===== src/rtl/led_matrix_scan_ctrl_if.sv =====
// Bus bundle between the pattern/mode logic and the LED matrix row-scan controller.
//   enable      scan enable
//   wr_en       write one row of the back buffer
//   wr_row      row address for the write
//   wr_data     row pixels, column c at [3c+2:3c] as {R,G,B}
//   swap_req    level swap request, held until swap_ack
//   swap_ack    one-cycle pulse, buffers have swapped
//   brightness  PWM duty in sixteenths, 0 is dark
//   row         one-hot row select
//   col_rgb     column drive for the current row
//   frame_start one-cycle pulse in the first cycle of row 0 blanking
// master: pattern logic side; slave: scan controller side.
interface led_matrix_scan_ctrl_if;
  logic        enable;
  logic        wr_en;
  logic [2:0]  wr_row;
  logic [23:0] wr_data;
  logic        swap_req;
  logic        swap_ack;
  logic [3:0]  brightness;
  logic [7:0]  row;
  logic [23:0] col_rgb;
  logic        frame_start;

  modport master (
    output enable, wr_en, wr_row, wr_data, swap_req, brightness,
    input  swap_ack, row, col_rgb, frame_start
  );

  modport slave (
    input  enable, wr_en, wr_row, wr_data, swap_req, brightness,
    output swap_ack, row, col_rgb, frame_start
  );
endinterface


===== src/rtl/led_matrix_scan_ctrl.sv =====
// Row-scan scheduler for an 8x8 RGB LED matrix with a double-buffered frame.
// Each row slot is ROW_DWELL cycles: BLANK_CYCLES dark cycles against ghosting, then an active
// window in which the row is driven and the columns are gated by a 4-bit PWM against brightness.
// The back buffer is written row by row; a requested swap takes effect at the frame boundary
// (end of row 7 active), or immediately while idle.
// Ports:
//   clk      clock
//   rst      asynchronous reset, active-high
//   scan_io  slave side of led_matrix_scan_ctrl_if (see that file for signal list)
// Optional build macro LED_SCAN_ACTIVE_LOW_EN: row and col_rgb are inverted at the output
// register for common-anode drivers, so dark (and reset) is all-ones.
module led_matrix_scan_ctrl #(
  parameter int unsigned ROW_DWELL    = 6250,
  parameter int unsigned BLANK_CYCLES = 50
) (
  input logic                         clk,
  input logic                         rst,
  led_matrix_scan_ctrl_if.slave       scan_io
);

  localparam logic [15:0] BlankLast  = 16'(BLANK_CYCLES - 1);
  localparam logic [15:0] ActiveLast = 16'(ROW_DWELL - BLANK_CYCLES - 1);

`ifdef LED_SCAN_ACTIVE_LOW_EN
  localparam logic [7:0]  RowInv = 8'hFF;
  localparam logic [23:0] ColInv = 24'hFFFFFF;
`else
  localparam logic [7:0]  RowInv = 8'h00;
  localparam logic [23:0] ColInv = 24'h000000;
`endif

  typedef enum logic [1:0] {StIdle, StBlank, StActive} state_e;

  state_e      state_q, state_d;
  logic [2:0]  row_idx_q, row_idx_d;
  logic [15:0] cnt_q, cnt_d;
  logic [3:0]  pwm_q, pwm_d;
  logic        sel_q, sel_d;
  logic        block_q, block_d;
  logic        swap_do, swap_ok;

  logic [23:0] buf_q [2][8];

  logic [7:0]  row_q, row_d;
  logic [23:0] col_q, col_d;
  logic        ack_q;
  logic        fs_q, fs_d;

  // A swap is honoured once per request level; block_q holds until swap_req drops.
  assign swap_ok = scan_io.swap_req && !block_q;

  always_comb begin
    state_d   = state_q;
    row_idx_d = row_idx_q;
    cnt_d     = cnt_q;
    pwm_d     = pwm_q;
    swap_do   = 1'b0;
    if (!scan_io.enable) begin
      state_d   = StIdle;
      row_idx_d = '0;
      cnt_d     = '0;
      pwm_d     = '0;
      swap_do   = (state_q == StIdle) && swap_ok;
    end else begin
      unique case (state_q)
        StIdle: begin
          state_d   = StBlank;
          row_idx_d = '0;
          cnt_d     = '0;
          pwm_d     = '0;
          swap_do   = swap_ok;
        end
        StBlank: begin
          if (cnt_q == BlankLast) begin
            state_d = StActive;
            cnt_d   = '0;
            pwm_d   = '0;
          end else begin
            cnt_d = cnt_q + 16'd1;
          end
        end
        StActive: begin
          pwm_d = pwm_q + 4'd1;
          if (cnt_q == ActiveLast) begin
            state_d   = StBlank;
            cnt_d     = '0;
            row_idx_d = row_idx_q + 3'd1;
            swap_do   = (row_idx_q == 3'd7) && swap_ok;
          end else begin
            cnt_d = cnt_q + 16'd1;
          end
        end
        default: begin
          state_d   = StIdle;
          row_idx_d = '0;
          cnt_d     = '0;
          pwm_d     = '0;
        end
      endcase
    end
  end

  always_comb begin
    sel_d   = sel_q ^ swap_do;
    block_d = swap_do ? 1'b1 : (scan_io.swap_req ? block_q : 1'b0);
  end

  // Outputs are built from next-state so the registered outputs track the state registers.
  always_comb begin
    row_d = '0;
    col_d = '0;
    fs_d  = (state_d == StBlank) && (row_idx_d == 3'd0) && (cnt_d == 16'd0);
    if (state_d == StActive) begin
      row_d = 8'b1 << row_idx_d;
      if (pwm_d < scan_io.brightness) begin
        col_d = buf_q[sel_d][row_idx_d];
      end
    end
    row_d = row_d ^ RowInv;
    col_d = col_d ^ ColInv;
  end

  always_ff @(posedge clk or posedge rst) begin
    if (rst) begin
      state_q   <= StIdle;
      row_idx_q <= '0;
      cnt_q     <= '0;
      pwm_q     <= '0;
      sel_q     <= 1'b0;
      block_q   <= 1'b0;
      row_q     <= RowInv;
      col_q     <= ColInv;
      ack_q     <= 1'b0;
      fs_q      <= 1'b0;
    end else begin
      state_q   <= state_d;
      row_idx_q <= row_idx_d;
      cnt_q     <= cnt_d;
      pwm_q     <= pwm_d;
      sel_q     <= sel_d;
      block_q   <= block_d;
      row_q     <= row_d;
      col_q     <= col_d;
      ack_q     <= swap_do;
      fs_q      <= fs_d;
    end
  end

  // Writes always target the pre-toggle back buffer, even in a swap cycle.
  always_ff @(posedge clk or posedge rst) begin
    if (rst) begin
      for (int b = 0; b < 2; b++) begin
        for (int r = 0; r < 8; r++) begin
          buf_q[b][r] <= '0;
        end
      end
    end else if (scan_io.wr_en) begin
      buf_q[~sel_q][scan_io.wr_row] <= scan_io.wr_data;
    end
  end

  assign scan_io.row         = row_q;
  assign scan_io.col_rgb     = col_q;
  assign scan_io.swap_ack    = ack_q;
  assign scan_io.frame_start = fs_q;

endmodule


===== src/flat_wrapper.sv =====
// flat-port wrapper written by rule: the top's interface ports become plain ports
module led_matrix_scan_ctrl_flat 
#(
  parameter int unsigned ROW_DWELL    = 6250,
  parameter int unsigned BLANK_CYCLES = 50
)
  (clk, rst, scan_io_enable, scan_io_wr_en, scan_io_wr_row, scan_io_wr_data, scan_io_swap_req, scan_io_brightness, scan_io_swap_ack, scan_io_row, scan_io_col_rgb, scan_io_frame_start);
  led_matrix_scan_ctrl_if scan_io_i ();
  input logic clk;
  input logic rst;
  input wire logic [$bits(scan_io_i.enable)-1:0] scan_io_enable;
  input wire logic [$bits(scan_io_i.wr_en)-1:0] scan_io_wr_en;
  input wire logic [$bits(scan_io_i.wr_row)-1:0] scan_io_wr_row;
  input wire logic [$bits(scan_io_i.wr_data)-1:0] scan_io_wr_data;
  input wire logic [$bits(scan_io_i.swap_req)-1:0] scan_io_swap_req;
  input wire logic [$bits(scan_io_i.brightness)-1:0] scan_io_brightness;
  output wire logic [$bits(scan_io_i.swap_ack)-1:0] scan_io_swap_ack;
  output wire logic [$bits(scan_io_i.row)-1:0] scan_io_row;
  output wire logic [$bits(scan_io_i.col_rgb)-1:0] scan_io_col_rgb;
  output wire logic [$bits(scan_io_i.frame_start)-1:0] scan_io_frame_start;
  assign scan_io_i.enable = scan_io_enable;
  assign scan_io_i.wr_en = scan_io_wr_en;
  assign scan_io_i.wr_row = scan_io_wr_row;
  assign scan_io_i.wr_data = scan_io_wr_data;
  assign scan_io_i.swap_req = scan_io_swap_req;
  assign scan_io_i.brightness = scan_io_brightness;
  assign scan_io_swap_ack = scan_io_i.swap_ack;
  assign scan_io_row = scan_io_i.row;
  assign scan_io_col_rgb = scan_io_i.col_rgb;
  assign scan_io_frame_start = scan_io_i.frame_start;
  led_matrix_scan_ctrl #(.ROW_DWELL(ROW_DWELL), .BLANK_CYCLES(BLANK_CYCLES)) u_core (.clk(clk), .rst(rst), .scan_io(scan_io_i));
endmodule

===== config.mk =====
export PLATFORM = ihp-sg13g2
export DESIGN_NAME = led_matrix_scan_ctrl_flat
export DESIGN_NICKNAME = d
export VERILOG_FILES = /design/src/rtl/led_matrix_scan_ctrl_if.sv /design/src/rtl/led_matrix_scan_ctrl.sv /design/src/flat_wrapper.sv
export SDC_FILE = /design/constraint.sdc
export NUM_CORES = 1
export LEC_CHECK = 0
export BUFFER_PORTS_ARGS = -buffer_cell sg13g2_buf_4
export CAP_MARGIN = 10
export CORE_ASPECT_RATIO = 1.4
export CORE_MARGIN = 17
export CORE_UTILIZATION = 37
export CTS_CLUSTER_DIAMETER = 150
export DETAILED_ROUTE_END_ITERATION = 10
export GPL_TIMING_DRIVEN = 0
export PLACE_DENSITY = 0.59
export SETUP_SLACK_MARGIN = 0.3
export SYNTH_ARGS = -nofsm -noshare
export SYNTH_HDL_FRONTEND = slang
export SYNTH_SLANG_ARGS = --single-unit

===== constraint.sdc =====
create_clock -name clk -period 16.3 [get_ports clk]
set_clock_uncertainty 0.1 [all_clocks]
set_input_delay 3.26 -clock clk [delete_from_list [all_inputs] [get_ports clk]]
set_output_delay 3.26 -clock clk [all_outputs]
set_load 0.02 [all_outputs]

==> impl_metrics.json, run 1 <==
{
  "clkTransAtPathRegs_ns": 0.02,
  "fin_util_pct": 42.4,
  "area_growth_pct": 13.4,
  "route.metal3.wl_um": 35800,
  "period_needed_ns": 5.35,
  "rsz0062_at_grt": "no",
  "antenna_cells_inserted": 0,
  "mostFrequentLayoutCells": "mux2_1, dfrbpq_1, buf_1",
  "routed_wl_um": 86000,
  "synth_warnings": 1,
  "cts_made_buffers": 65,
  "peakVddDrop_mv": 0.972,
  "rows": 99,
  "dr_wl_metal4_um": 3940,
  "path_max_fanout": 8,
  "use_metal3_pct": 13.2,
  "ctsHtreeMaxLevel": 3,
  "ant_nets": 0,
  "vias": 14564,
  "postCtsSetupRepairBufs": 0,
  "p_seq_share_pct": 61.5,
  "layout_commonest_cell": "mux2_1",
  "synth_comb_area_leader": "multiplexers",
  "p_int_mw": 3.03,
  "worstMarginPinSlew_ns": 0.442,
  "cts_tree": "done",
  "yosysSeqAreaShare_pct": 57.9,
  "dieHeight_um": 412,
  "synthTopCellsByArea": "dfrbpq_1, mux2_1, a22oi_1",
  "grt_pass1_wl_um": 125000,
  "die-width_um": 304,
  "cts_root_buffer": "buf_16",
  "layout-drive-gt1-share_pct": 9.82,
  "grt_usage_pct": 8.85,
  "relSlewSlack_pct": 82.4,
  "cp.required_ns": 16.33,
  "post_cts.resized_instances": 0,
  "netlist_instances": 1656,
  "fin_nets": 2002,
  "synth-simple-area-share_pct": 4.58,
  "grt_overflow": 0,
  "synthesis.nets": 1692,
  "cp.arrival_ns": 5.38,
  "drv_slew": 0,
  "routed_via_density": 7.41,
  "synthMuxAreaShare_pct": 23.1,
  "hold_buffers": 0,
  "power_frac_clock_pct": 24.6,
  "avgRoutedWirePerCell_um": 43.7,
  "netlist.area_leader.share_pct": 57.9,
  "clk_path_buf_depth": 3,
  "dp_hpwl_um": 67700,
  "tns_ns": 0,
  "grt_pass1_vias": 15350,
  "combinationalPowerShare_pct": 14.0,
  "ios": 70,
  "clock_latency_ns": 0.29,
  "critPathKind": "in2reg",
  "grt.busiest_layer": "Metal2",
  "tapCellCount": 0,
  "powerDensity_mw_per_mm2": 86.5,
  "multi_input_area_mm2": 0.0139,
  "core_area_mm2": 0.101,
  "antenna_found_initial": 0,
  "initial_utilization_pct": 37.4,
  "synth.distinct_cells": 33,
  "p_leak_nw": 3940,
  "final-seq-area_mm2": 0.0218,
  "synth_compound_area_share_pct": 8.44,
  "worst_hold_path_type": "reg2reg",
  "drt_iter0_markers": 1068,
  "hold_violations": 0,
  "start_kind": "input pin",
  "syn_avg_cell_area_um2": 22.8,
  "status": "finished clean",
  "synth_area_mm2": 0.0377,
  "setup_viol": 0,
  "gp_congestion": 0.463,
  "drc": 0,
  "period_share_pct": 32.8,
  "grt_use_metal4_pct": 0.436,
  "port_buffers": 43,
  "drv_fanout": 0,
  "cts.sink_count": 445,
  "dieArea_mm2": 0.125,
  "gr-usage-metal2_pct": 22.9,
  "wirelength_metal2_um": 46200,
  "first_pass_iters": 5,
  "drv_cap": 0,
  "p_sw_uw": 662,
  "ys_ff_latch": 445,
  "grt_max_degree": 9,
  "fill_cells": 5794,
  "synth_top_cell_by_area": "dfrbpq_1",
  "fmax_mhz": 187,
  "swShare_pct": 17.9,
  "synth_xor_xnor_area_share_pct": 0.655,
  "cp-end-kind": "flip-flop"
}
-- layout make-up --
cell class                 count  share of cell area (%)
clock buffer                  66                    6.96
multi-input combinational    997                    32.5
timing repair buffer         243                    4.86
sequential                   445                    51.0
inverter                      10                   0.127
buffer                       204                    4.58
-- synthesized netlist by cell type --
cell and count:
buf_4 19, xnor2_1 7, nor3_1 15, buf_16 3, nand2b_1 33, buf_8 11, a21o_1 1, nor4_1 1
dfrbpq_1 445, and3_1 4, a21oi_2 22, and2_1 10, nor2_1 44, a22oi_1 149, and4_1 4, inv_1 10
a221oi_1 3, nor3_2 2, nor4_2 3, buf_2 24, nand3_1 14, buf_1 147, o21ai_1 13, nand3b_1 3
or4_1 1, or3_1 1, nand4_1 9, xor2_1 10, nand2_1 44, mux2_1 480, a21oi_1 118, or2_1 2
nor2b_1 4
-- power groups by stage --
stage	Clock, mW	Combinational (mW)	Sequential, mW
floorplan	0	0.417	2.27
global placement	0	0.483	2.33
detailed placement	0	0.511	2.28
CTS	0.908	0.516	2.27
global route	0.947	0.561	2.31
finish	0.908	0.516	2.27
-- flip-flops by register name, indices dropped and copies added, names as in the netlist, 2 cells and up --
| signal | flops |
|---|---|
| u_core.row_idx_q | 3 |
| u_core.pwm_q | 4 |
| u_core.scan_io.row | 8 |
| u_core.scan_io.col_rgb | 24 |
| u_core.state_q | 2 |
| u_core.cnt_q | 16 |
| u_core.buf_q | 384 |
-- worst max-delay path, cell delays in order --
cell     delay [ns]
buf_4          0.07
buf_1          0.10
buf_1          0.18
nand4_1        0.14
nand4_1        0.09
buf_4          0.14
buf_4          0.12
buf_1          0.26
buf_2          0.21
buf_1          0.33
a22oi_1        0.12
a22oi_1        0.12
nand2_1        0.10
a21oi_2        0.13
-- final timing paths --
check	start	end	slack [ns]	cells after the start
max in group asynchronous	rst	u_core.buf_q[31]$_DFFE_PP0P_	11.61	7
min	u_core.buf_q[8]$_DFFE_PP0P_	u_core.buf_q[8]$_DFFE_PP0P_	0.21	1
min reg2reg	u_core.buf_q[8]$_DFFE_PP0P_	u_core.buf_q[8]$_DFFE_PP0P_	0.21	1
min in group asynchronous	rst	u_core.buf_q[278]$_DFFE_PP0P_	3.56	4
max reg2reg	u_core.cnt_q[5]$_DFF_PP0_	u_core.scan_io.col_rgb[0]$_DFF_PP0_	13.18	18
max	scan_io_enable	u_core.scan_io.col_rgb[19]$_DFF_PP0_	10.95	14
-- logic make-up after synthesis --
group | after synthesis
buffers and inverters | 214
and+or+nand+nor | 194
xor gates and xnor gates | 17
muxes | 480
DFF | 445
AOI/OAI and AO/OA | 306
-- per-layer routing --
| metal | vias up | share of wire [%] |
|---|---|---|
| Metal1 | 6950 | - |
| Metal2 | 7140 | 54 |
| Metal3 | 472 | 42 |
| Metal4 | 2 | 4.6 |
| Metal5 | - | 0.016 |
-- metrics by stage --
step                      cells  worst slack [ns]  power (mW)  instance area (um^2)  hold WS (ns)
final                      1965             10.95        3.70                 42700         0.213
after global routing       1965             10.83        3.81                 42700         0.221
after CTS                  1965             11.03        3.69                 42700         0.217
after detailed placement   1899             10.69        2.79                 39800         0.209
after global placement     1699              2.31        2.81                 38300         0.208
after floorplan            1656              5.25        2.69                 37700         0.198
(Power assumes the default switching activity.)
==> inputs of run 2 (changes only) <==
--- a/config.mk
+++ b/config.mk
@@ -5,6 +5,7 @@
 export SDC_FILE = /design/constraint.sdc
 export NUM_CORES = 1
 export LEC_CHECK = 0
+export ABC_AREA = 1
 export BUFFER_PORTS_ARGS = -buffer_cell sg13g2_buf_4
 export CAP_MARGIN = 10
 export CORE_ASPECT_RATIO = 1.4
==> constraint.sdc (replaced) <==
create_clock -name clk -period 5.2 [get_ports clk]
set_clock_uncertainty 0.1 [all_clocks]
set_input_delay 1.04 -clock clk [delete_from_list [all_inputs] [get_ports clk]]
set_output_delay 1.04 -clock clk [all_outputs]
set_load 0.02 [all_outputs]
==> run 2 against run 1 <==
  * Critical path depth grew 3
  * Register-to-register slack got worse by 11 ns
  * Core utilization is 0.30 points higher
  * Area after synthesis grew 3.5%
  * Sequential power rose to 3.1 times the previous value
  * Clock power grew to 3.2 times the previous value
  * Count of clock-buffer cells in the layout is the same
  * Synthesized cell count grew 51%
  * Sequential cell count stayed put
==> impl_metrics.json, run 2 <==
{
  "cp.arrival_ns": 3.64,
  "peakVddDrop_mv": 13.6,
  "drc": 0,
  "r2r_cells": 18,
  "tapCellCount": 0,
  "final-seq-area_mm2": 0.0218,
  "cp-endpoint": "u_core.scan_io.col_rgb[16]$_DFF_PP0_",
  "hold_slack_ns": 0.185,
  "status": "finished clean",
  "syn_avg_cell_area_um2": 15.6,
  "drv_fanout": 0,
  "gp_congestion": 0.480,
  "mostFrequentLayoutCells": "nand2_1, dfrbpq_1, buf_1",
  "synth_top_cell_by_area": "dfrbpq_1",
  "avgRoutedWirePerCell_um": 40.2,
  "dieArea_mm2": 0.129,
  "layout_commonest_cell": "nand2_1",
  "die-width_um": 308,
  "hold_buffers": 0,
  "drv_cap": 0,
  "grt_overflow": 0,
  "dp_hpwl_um": 93600,
  "drv_slew": 0,
  "start_kind": "input pin",
  "rows": 101,
  "area_growth_pct": 14.6,
  "grt_pass1_vias": 18956,
  "yosysSeqAreaShare_pct": 55.9,
  "period_needed_ns": 3.61,
  "clkTransAtPathRegs_ns": 0.02,
  "cts.sink_count": 445,
  "worst_hold_path_type": "reg2reg",
  "powerDensity_mw_per_mm2": 272,
  "initial_utilization_pct": 37.3,
  "first_pass_iters": 5,
  "largest_reg_flops": 384,
  "netlist.area_leader.share_pct": 55.9,
  "grt_max_degree": 9,
  "synthTopCellsByCount": "nand2_1, dfrbpq_1, o21ai_1",
  "r2r-end": "u_core.scan_io.col_rgb[16]$_DFF_PP0_",
  "fill_cells": 6386,
  "fmax_mhz": 277,
  "path_max_fanout": 8,
  "cp.required_ns": 5.23,
  "routed_wl_um": 116000,
  "cts_root_buffer": "buf_16",
  "postCtsSetupRepairBufs": 0,
  "cts_made_buffers": 65,
  "synthTopCellsByArea": "dfrbpq_1, nand2_1, o21ai_1",
  "synth_warnings": 1,
  "grt_usage_pct": 11.5,
  "reg2reg_slack_ns": 2.21,
  "synth_area_mm2": 0.0390,
  "wirelength_metal2_um": 55900,
  "cp-end-kind": "flip-flop",
  "drt_iter0_markers": 1780,
  "rsz0062_at_grt": "no",
  "hold_violations": 0,
  "ctsHtreeMaxLevel": 3,
  "setup_viol": 0,
  "synth_flop_cell": "dfrbpq_1",
  "p_leak_nw": 4010,
  "multi_input_area_mm2": 0.0146,
  "route.metal3.wl_um": 45500,
  "min_path_cells": 2,
  "fin_nets": 2907,
  "relSlewSlack_pct": 82.1,
  "ant_nets": 0,
  "ys_ff_latch": 445,
  "netlist_instances": 2496,
  "grt_pass1_wl_um": 162000,
  "period_share_pct": 69.5,
  "post_cts.resized_instances": 0,
  "clk_path_buf_depth": 3,
  "core_area_mm2": 0.105,
  "worstMarginPinSlew_ns": 0.450,
  "crit_start": "scan_io_enable",
  "antenna_cells_inserted": 0,
  "critPathKind": "in2reg",
  "dr_wl_metal4_um": 13900,
  "tns_ns": 0,
  "top_register": "u_core.buf_q",
  "synthesis.nets": 2532,
  "port_buffers": 65,
  "ios": 70,
  "vias": 19948,
  "reg2reg_from": "u_core.cnt_q[0]$_DFF_PP0_",
  "synth.distinct_cells": 29,
  "dieHeight_um": 418,
  "yosysMostFrequentCell": "nand2_1",
  "antenna_found_initial": 3,
  "layout-drive-gt1-share_pct": 8.75,
  "routed_via_density": 6.95,
  "clock_latency_ns": 0.29,
  "cts_tree": "done"
}
run 2: cell types whose count changed after synthesis, sizes merged, moves of 8 or more:
cell / delta
mux2: -480
o21ai: +315
nor2b: +262
inv: +100
buf: -18
nand2b: -29
a22oi: -149
and2: -8
nand2: +556
nand3: +54
nor3: +48
xor2: -9
nor2: +217
run 2: through the flow:
stage	worst slack [ns]	utilization [%]	power, mW	cell area [um^2]	cells
2_1_floorplan	1.94	-	8.61	39000	2496
6_report	1.59	42.7	12.1	44700	2870
4_1_cts	1.63	42.7	12.1	44700	2870
5_1_grt	1.50	42.7	12.6	44700	2870
3_3_place_gp	0.739	38.2	9.11	39900	2561
3_5_place_dp	1.29	39.9	9.25	41700	2804
run 2: area by class of cell:
class,instances,share of cell area [%]
sequential,445,48.8
multi-input combinational,1755,32.6
clock buffer,66,6.65
timing repair buffer,308,6.06
buffer,186,4.51
inverter,110,1.40
run 2: kinds of logic after synthesis:
| kind of cell | after synthesis | synth area share [%] |
|---|---|---|
| AND/OR/NAND/NOR | 1275 | 26.1 |
| AO/OA/AOI/OAI | 475 | 11.1 |
| flip-flops | 445 | 55.9 |
| buffers and inverters | 296 | 6.76 |
| XOR/XNOR | 5 | 0.186 |
run 2: worst min path at each step:
stage                                                to  slack, ns                           from
after global placement    u_core.buf_q[152]$_DFFE_PP0P_       0.17  u_core.buf_q[152]$_DFFE_PP0P_
final                     u_core.buf_q[121]$_DFFE_PP0P_       0.19  u_core.buf_q[121]$_DFFE_PP0P_
after CTS                 u_core.buf_q[376]$_DFFE_PP0P_       0.19  u_core.buf_q[376]$_DFFE_PP0P_
after floorplan             u_core.buf_q[0]$_DFFE_PP0P_       0.17    u_core.buf_q[0]$_DFFE_PP0P_
after detailed placement  u_core.buf_q[376]$_DFFE_PP0P_       0.18  u_core.buf_q[376]$_DFFE_PP0P_
after global routing      u_core.buf_q[367]$_DFFE_PP0P_       0.19  u_core.buf_q[367]$_DFFE_PP0P_
run 2: critical path: stages:
cell and delay, ns:
buf_2 0.08, buf_1 0.19, nand2_1 0.10, nor2_1 0.07, nand4_1 0.13, nand2b_1 0.09
nand2_1 0.17, xnor2_1 0.11, buf_2 0.10, buf_4 0.11, buf_1 0.36, buf_2 0.26
buf_1 0.33, nor3_1 0.13, nand2_1 0.07, a21oi_1 0.12, nor2_1 0.18
run 2: power breakdown:
part,switching [mW],internal [mW]
sequential,0.438,6.62
combinational,1.14,1.08
clock,1.03,1.83
total,2.61,9.53
run 2: routing by layer:
| metal | global-route usage (%) | share of wire (%) |
|---|---|---|
| Metal5 | 0 | 0.097 |
| Metal4 | 2.64 | 12 |
| Metal3 | 16.1 | 39 |
| Metal2 | 28.4 | 48 |
==> inputs of run 3 (changes only) <==
--- a/config.mk
+++ b/config.mk
@@ -14,7 +14,7 @@
 export CTS_CLUSTER_DIAMETER = 150
 export DETAILED_ROUTE_END_ITERATION = 10
 export GPL_TIMING_DRIVEN = 0
-export PLACE_DENSITY = 0.59
+export PLACE_DENSITY = 0.61
 export SETUP_SLACK_MARGIN = 0.3
 export SYNTH_ARGS = -nofsm -noshare
 export SYNTH_HDL_FRONTEND = slang
==> constraint.sdc (replaced) <==
create_clock -name clk -period 3.05 [get_ports clk]
set_clock_uncertainty 0.1 [all_clocks]
set_input_delay 0.61 -clock clk [delete_from_list [all_inputs] [get_ports clk]]
set_output_delay 0.61 -clock clk [all_outputs]
set_load 0.02 [all_outputs]
==> run 3 against run 2 <==
  * Clock power up 70%
  * Cell count is 0.10% higher
  * Combinational power up 72%
  * Routed wire length fell by 1.7%
  * Total power up 71%
  * Sequential share of layout area is 0.11 points lower
  * First-iteration DRC count down 6.3%
  * Core utilization up 0.10 points
  * Non-clock buffer count rose by 3
  * Global-route usage down 0.17 points
  * Cell area is 0.24% higher
  * Sequential cell count unchanged
  * Critical path type unchanged
==> impl_metrics.json, run 3 (same netlist as run 2, synthesis figures left out) <==
{
  "status": "finished clean",
  "reg2reg_from": "u_core.cnt_q[0]$_DFF_PP0_",
  "reg2reg_slack_ns": 0.50,
  "fmax_mhz": 369,
  "r2r-end": "u_core.scan_io.col_rgb[8]$_DFF_PP0_",
  "gr-usage-metal2_pct": 28.1,
  "grt_use_metal4_pct": 2.71,
  "hold_violations": 0,
  "first_pass_iters": 4,
  "multi_input_area_mm2": 0.0146,
  "path_max_fanout": 8,
  "grt_pass1_vias": 19075,
  "cp-end-kind": "flip-flop",
  "layout-drive-gt1-share_pct": 9.64,
  "core_area_mm2": 0.105,
  "grt_overflow": 0,
  "clk_path_buf_depth": 3,
  "mostFrequentLayoutCells": "nand2_1, dfrbpq_1, buf_1",
  "grt_pass1_wl_um": 160000,
  "grt_usage_pct": 11.3,
  "worst_hold_path_type": "reg2reg",
  "grt.busiest_layer": "Metal2",
  "r2r_cells": 18,
  "top_register": "u_core.buf_q",
  "routed_via_density": 6.93,
  "avgRoutedWirePerCell_um": 39.5,
  "dieArea_mm2": 0.129,
  "peakVddDrop_mv": 12.8,
  "dr_wl_metal4_um": 14300,
  "period_share_pct": 88.8,
  "cts.sink_count": 445,
  "vias": 19903,
  "p_leak_nw": 3990,
  "drv_slew": 0,
  "hp-start": "u_core.buf_q[172]$_DFFE_PP0P_",
  "cts_root_buffer": "buf_16",
  "drc": 0,
  "rows": 101,
  "setup_ws_ns": 0.342,
  "relSlewSlack_pct": 84.3,
  "critPathKind": "in2reg",
  "fin_nets": 2910,
  "dp_slack_ns": -0.357,
  "cp-endpoint": "u_core.scan_io.col_rgb[8]$_DFF_PP0_",
  "tns_ns": 0,
  "area_growth_pct": 14.8,
  "route.metal3.wl_um": 43900,
  "die-width_um": 308,
  "ctsHtreeMaxLevel": 3,
  "dp_hpwl_um": 92500,
  "use_metal3_pct": 15.6,
  "tapCellCount": 0,
  "rsz0062_at_grt": "yes",
  "cts_made_buffers": 65,
  "powerDensity_mw_per_mm2": 463,
  "cts_tree": "done",
  "drt_iter0_markers": 1667,
  "ios": 70,
  "initial_utilization_pct": 37.3,
  "antenna_found_initial": 0,
  "cp.arrival_ns": 2.76,
  "cp.required_ns": 3.11,
  "routed_wl_um": 114000,
  "largest_reg_flops": 384,
  "setup_viol": 0,
  "final-seq-area_mm2": 0.0218,
  "layout_commonest_cell": "nand2_1",
  "ant_nets": 0,
  "crit_start": "scan_io_enable",
  "period_needed_ns": 2.71,
  "grt_max_degree": 9,
  "start_kind": "input pin",
  "gp_congestion": 0.471,
  "antenna_cells_inserted": 0,
  "fill_cells": 6388,
  "drv_fanout": 0,
  "port_buffers": 65,
  "worstMarginPinSlew_ns": 0.394,
  "wirelength_metal2_um": 55100,
  "dieHeight_um": 418,
  "clkTransAtPathRegs_ns": 0.03,
  "drv_cap": 0,
  "clock_latency_ns": 0.30
}
==> run 3: cell count changes in the layout (fill, tap and decap cells not counted), sizes merged <==
cell  previous run  this run
buf            560       563
==> run 3: critical path, stage by stage <==
cell and delay, ns:
buf_2 0.08, buf_2 0.14, nand2_1 0.10, nor2_1 0.08, nand4_1 0.13, nand2b_1 0.11, nand2_2 0.11, xnor2_1 0.13
buf_2 0.13, buf_4 0.10, buf_2 0.17, buf_2 0.16, buf_2 0.17, nor3_1 0.18, nand2_1 0.08, a21oi_1 0.17
nor2_2 0.11
==> run 3: area by class of cell <==
cell class	instances	share of cell area, %
Timing Repair Buffer	311	6.21
Multi-Input combinational cell	1755	32.6
Sequential cell	445	48.7
Buffer	186	4.50
Inverter	110	1.41
Clock buffer	66	6.64
==> run 3: what timing repair did <==
action	CTS	global route
resized for setup	13	16
setup buffers	0	1
hold endpoints to repair	0	0
cloned	0	0
pin swaps	0	0
hold buffers	0	0
endpoints found under the setup margin	19	19
==> run 3: how the worst min path moves through the flow <==
stage,endpoint,cells past startpoint
2_1_floorplan,u_core.buf_q[0]$_DFFE_PP0P_,2
3_3_place_gp,u_core.buf_q[159]$_DFFE_PP0P_,2
3_5_place_dp,u_core.buf_q[383]$_DFFE_PP0P_,2
4_1_cts,u_core.buf_q[25]$_DFFE_PP0P_,2
5_1_grt,u_core.buf_q[194]$_DFFE_PP0P_,2
6_report,u_core.buf_q[172]$_DFFE_PP0P_,2
==> run 3: report_power, final <==
part	internal, mW	switching [mW]	total, mW
combinational	1.85	1.97	3.82
clock	3.12	1.75	4.87
sequential	11.3	0.744	12.0
total	16.3	4.46	20.7
==> run 3: per-layer routing <==
metal	up-vias	part of all wire, %
Metal1	9128	-
Metal2	9629	49
Metal3	1117	39
Metal4	29	13
Metal5	-	0.24
==> run 3: metrics by stage <==
stage	cells	util, %	instance area, um^2	power (mW)	hold slack [ns]
floorplan	2496	-	39000	14.6	0.166
global placement	2561	38.2	40000	15.5	0.175
detailed placement	2806	39.9	41700	15.8	0.179
CTS	2872	42.8	44700	20.6	0.187
global route	2873	42.8	44800	21.4	0.195
finish	2873	42.8	44800	20.7	0.184
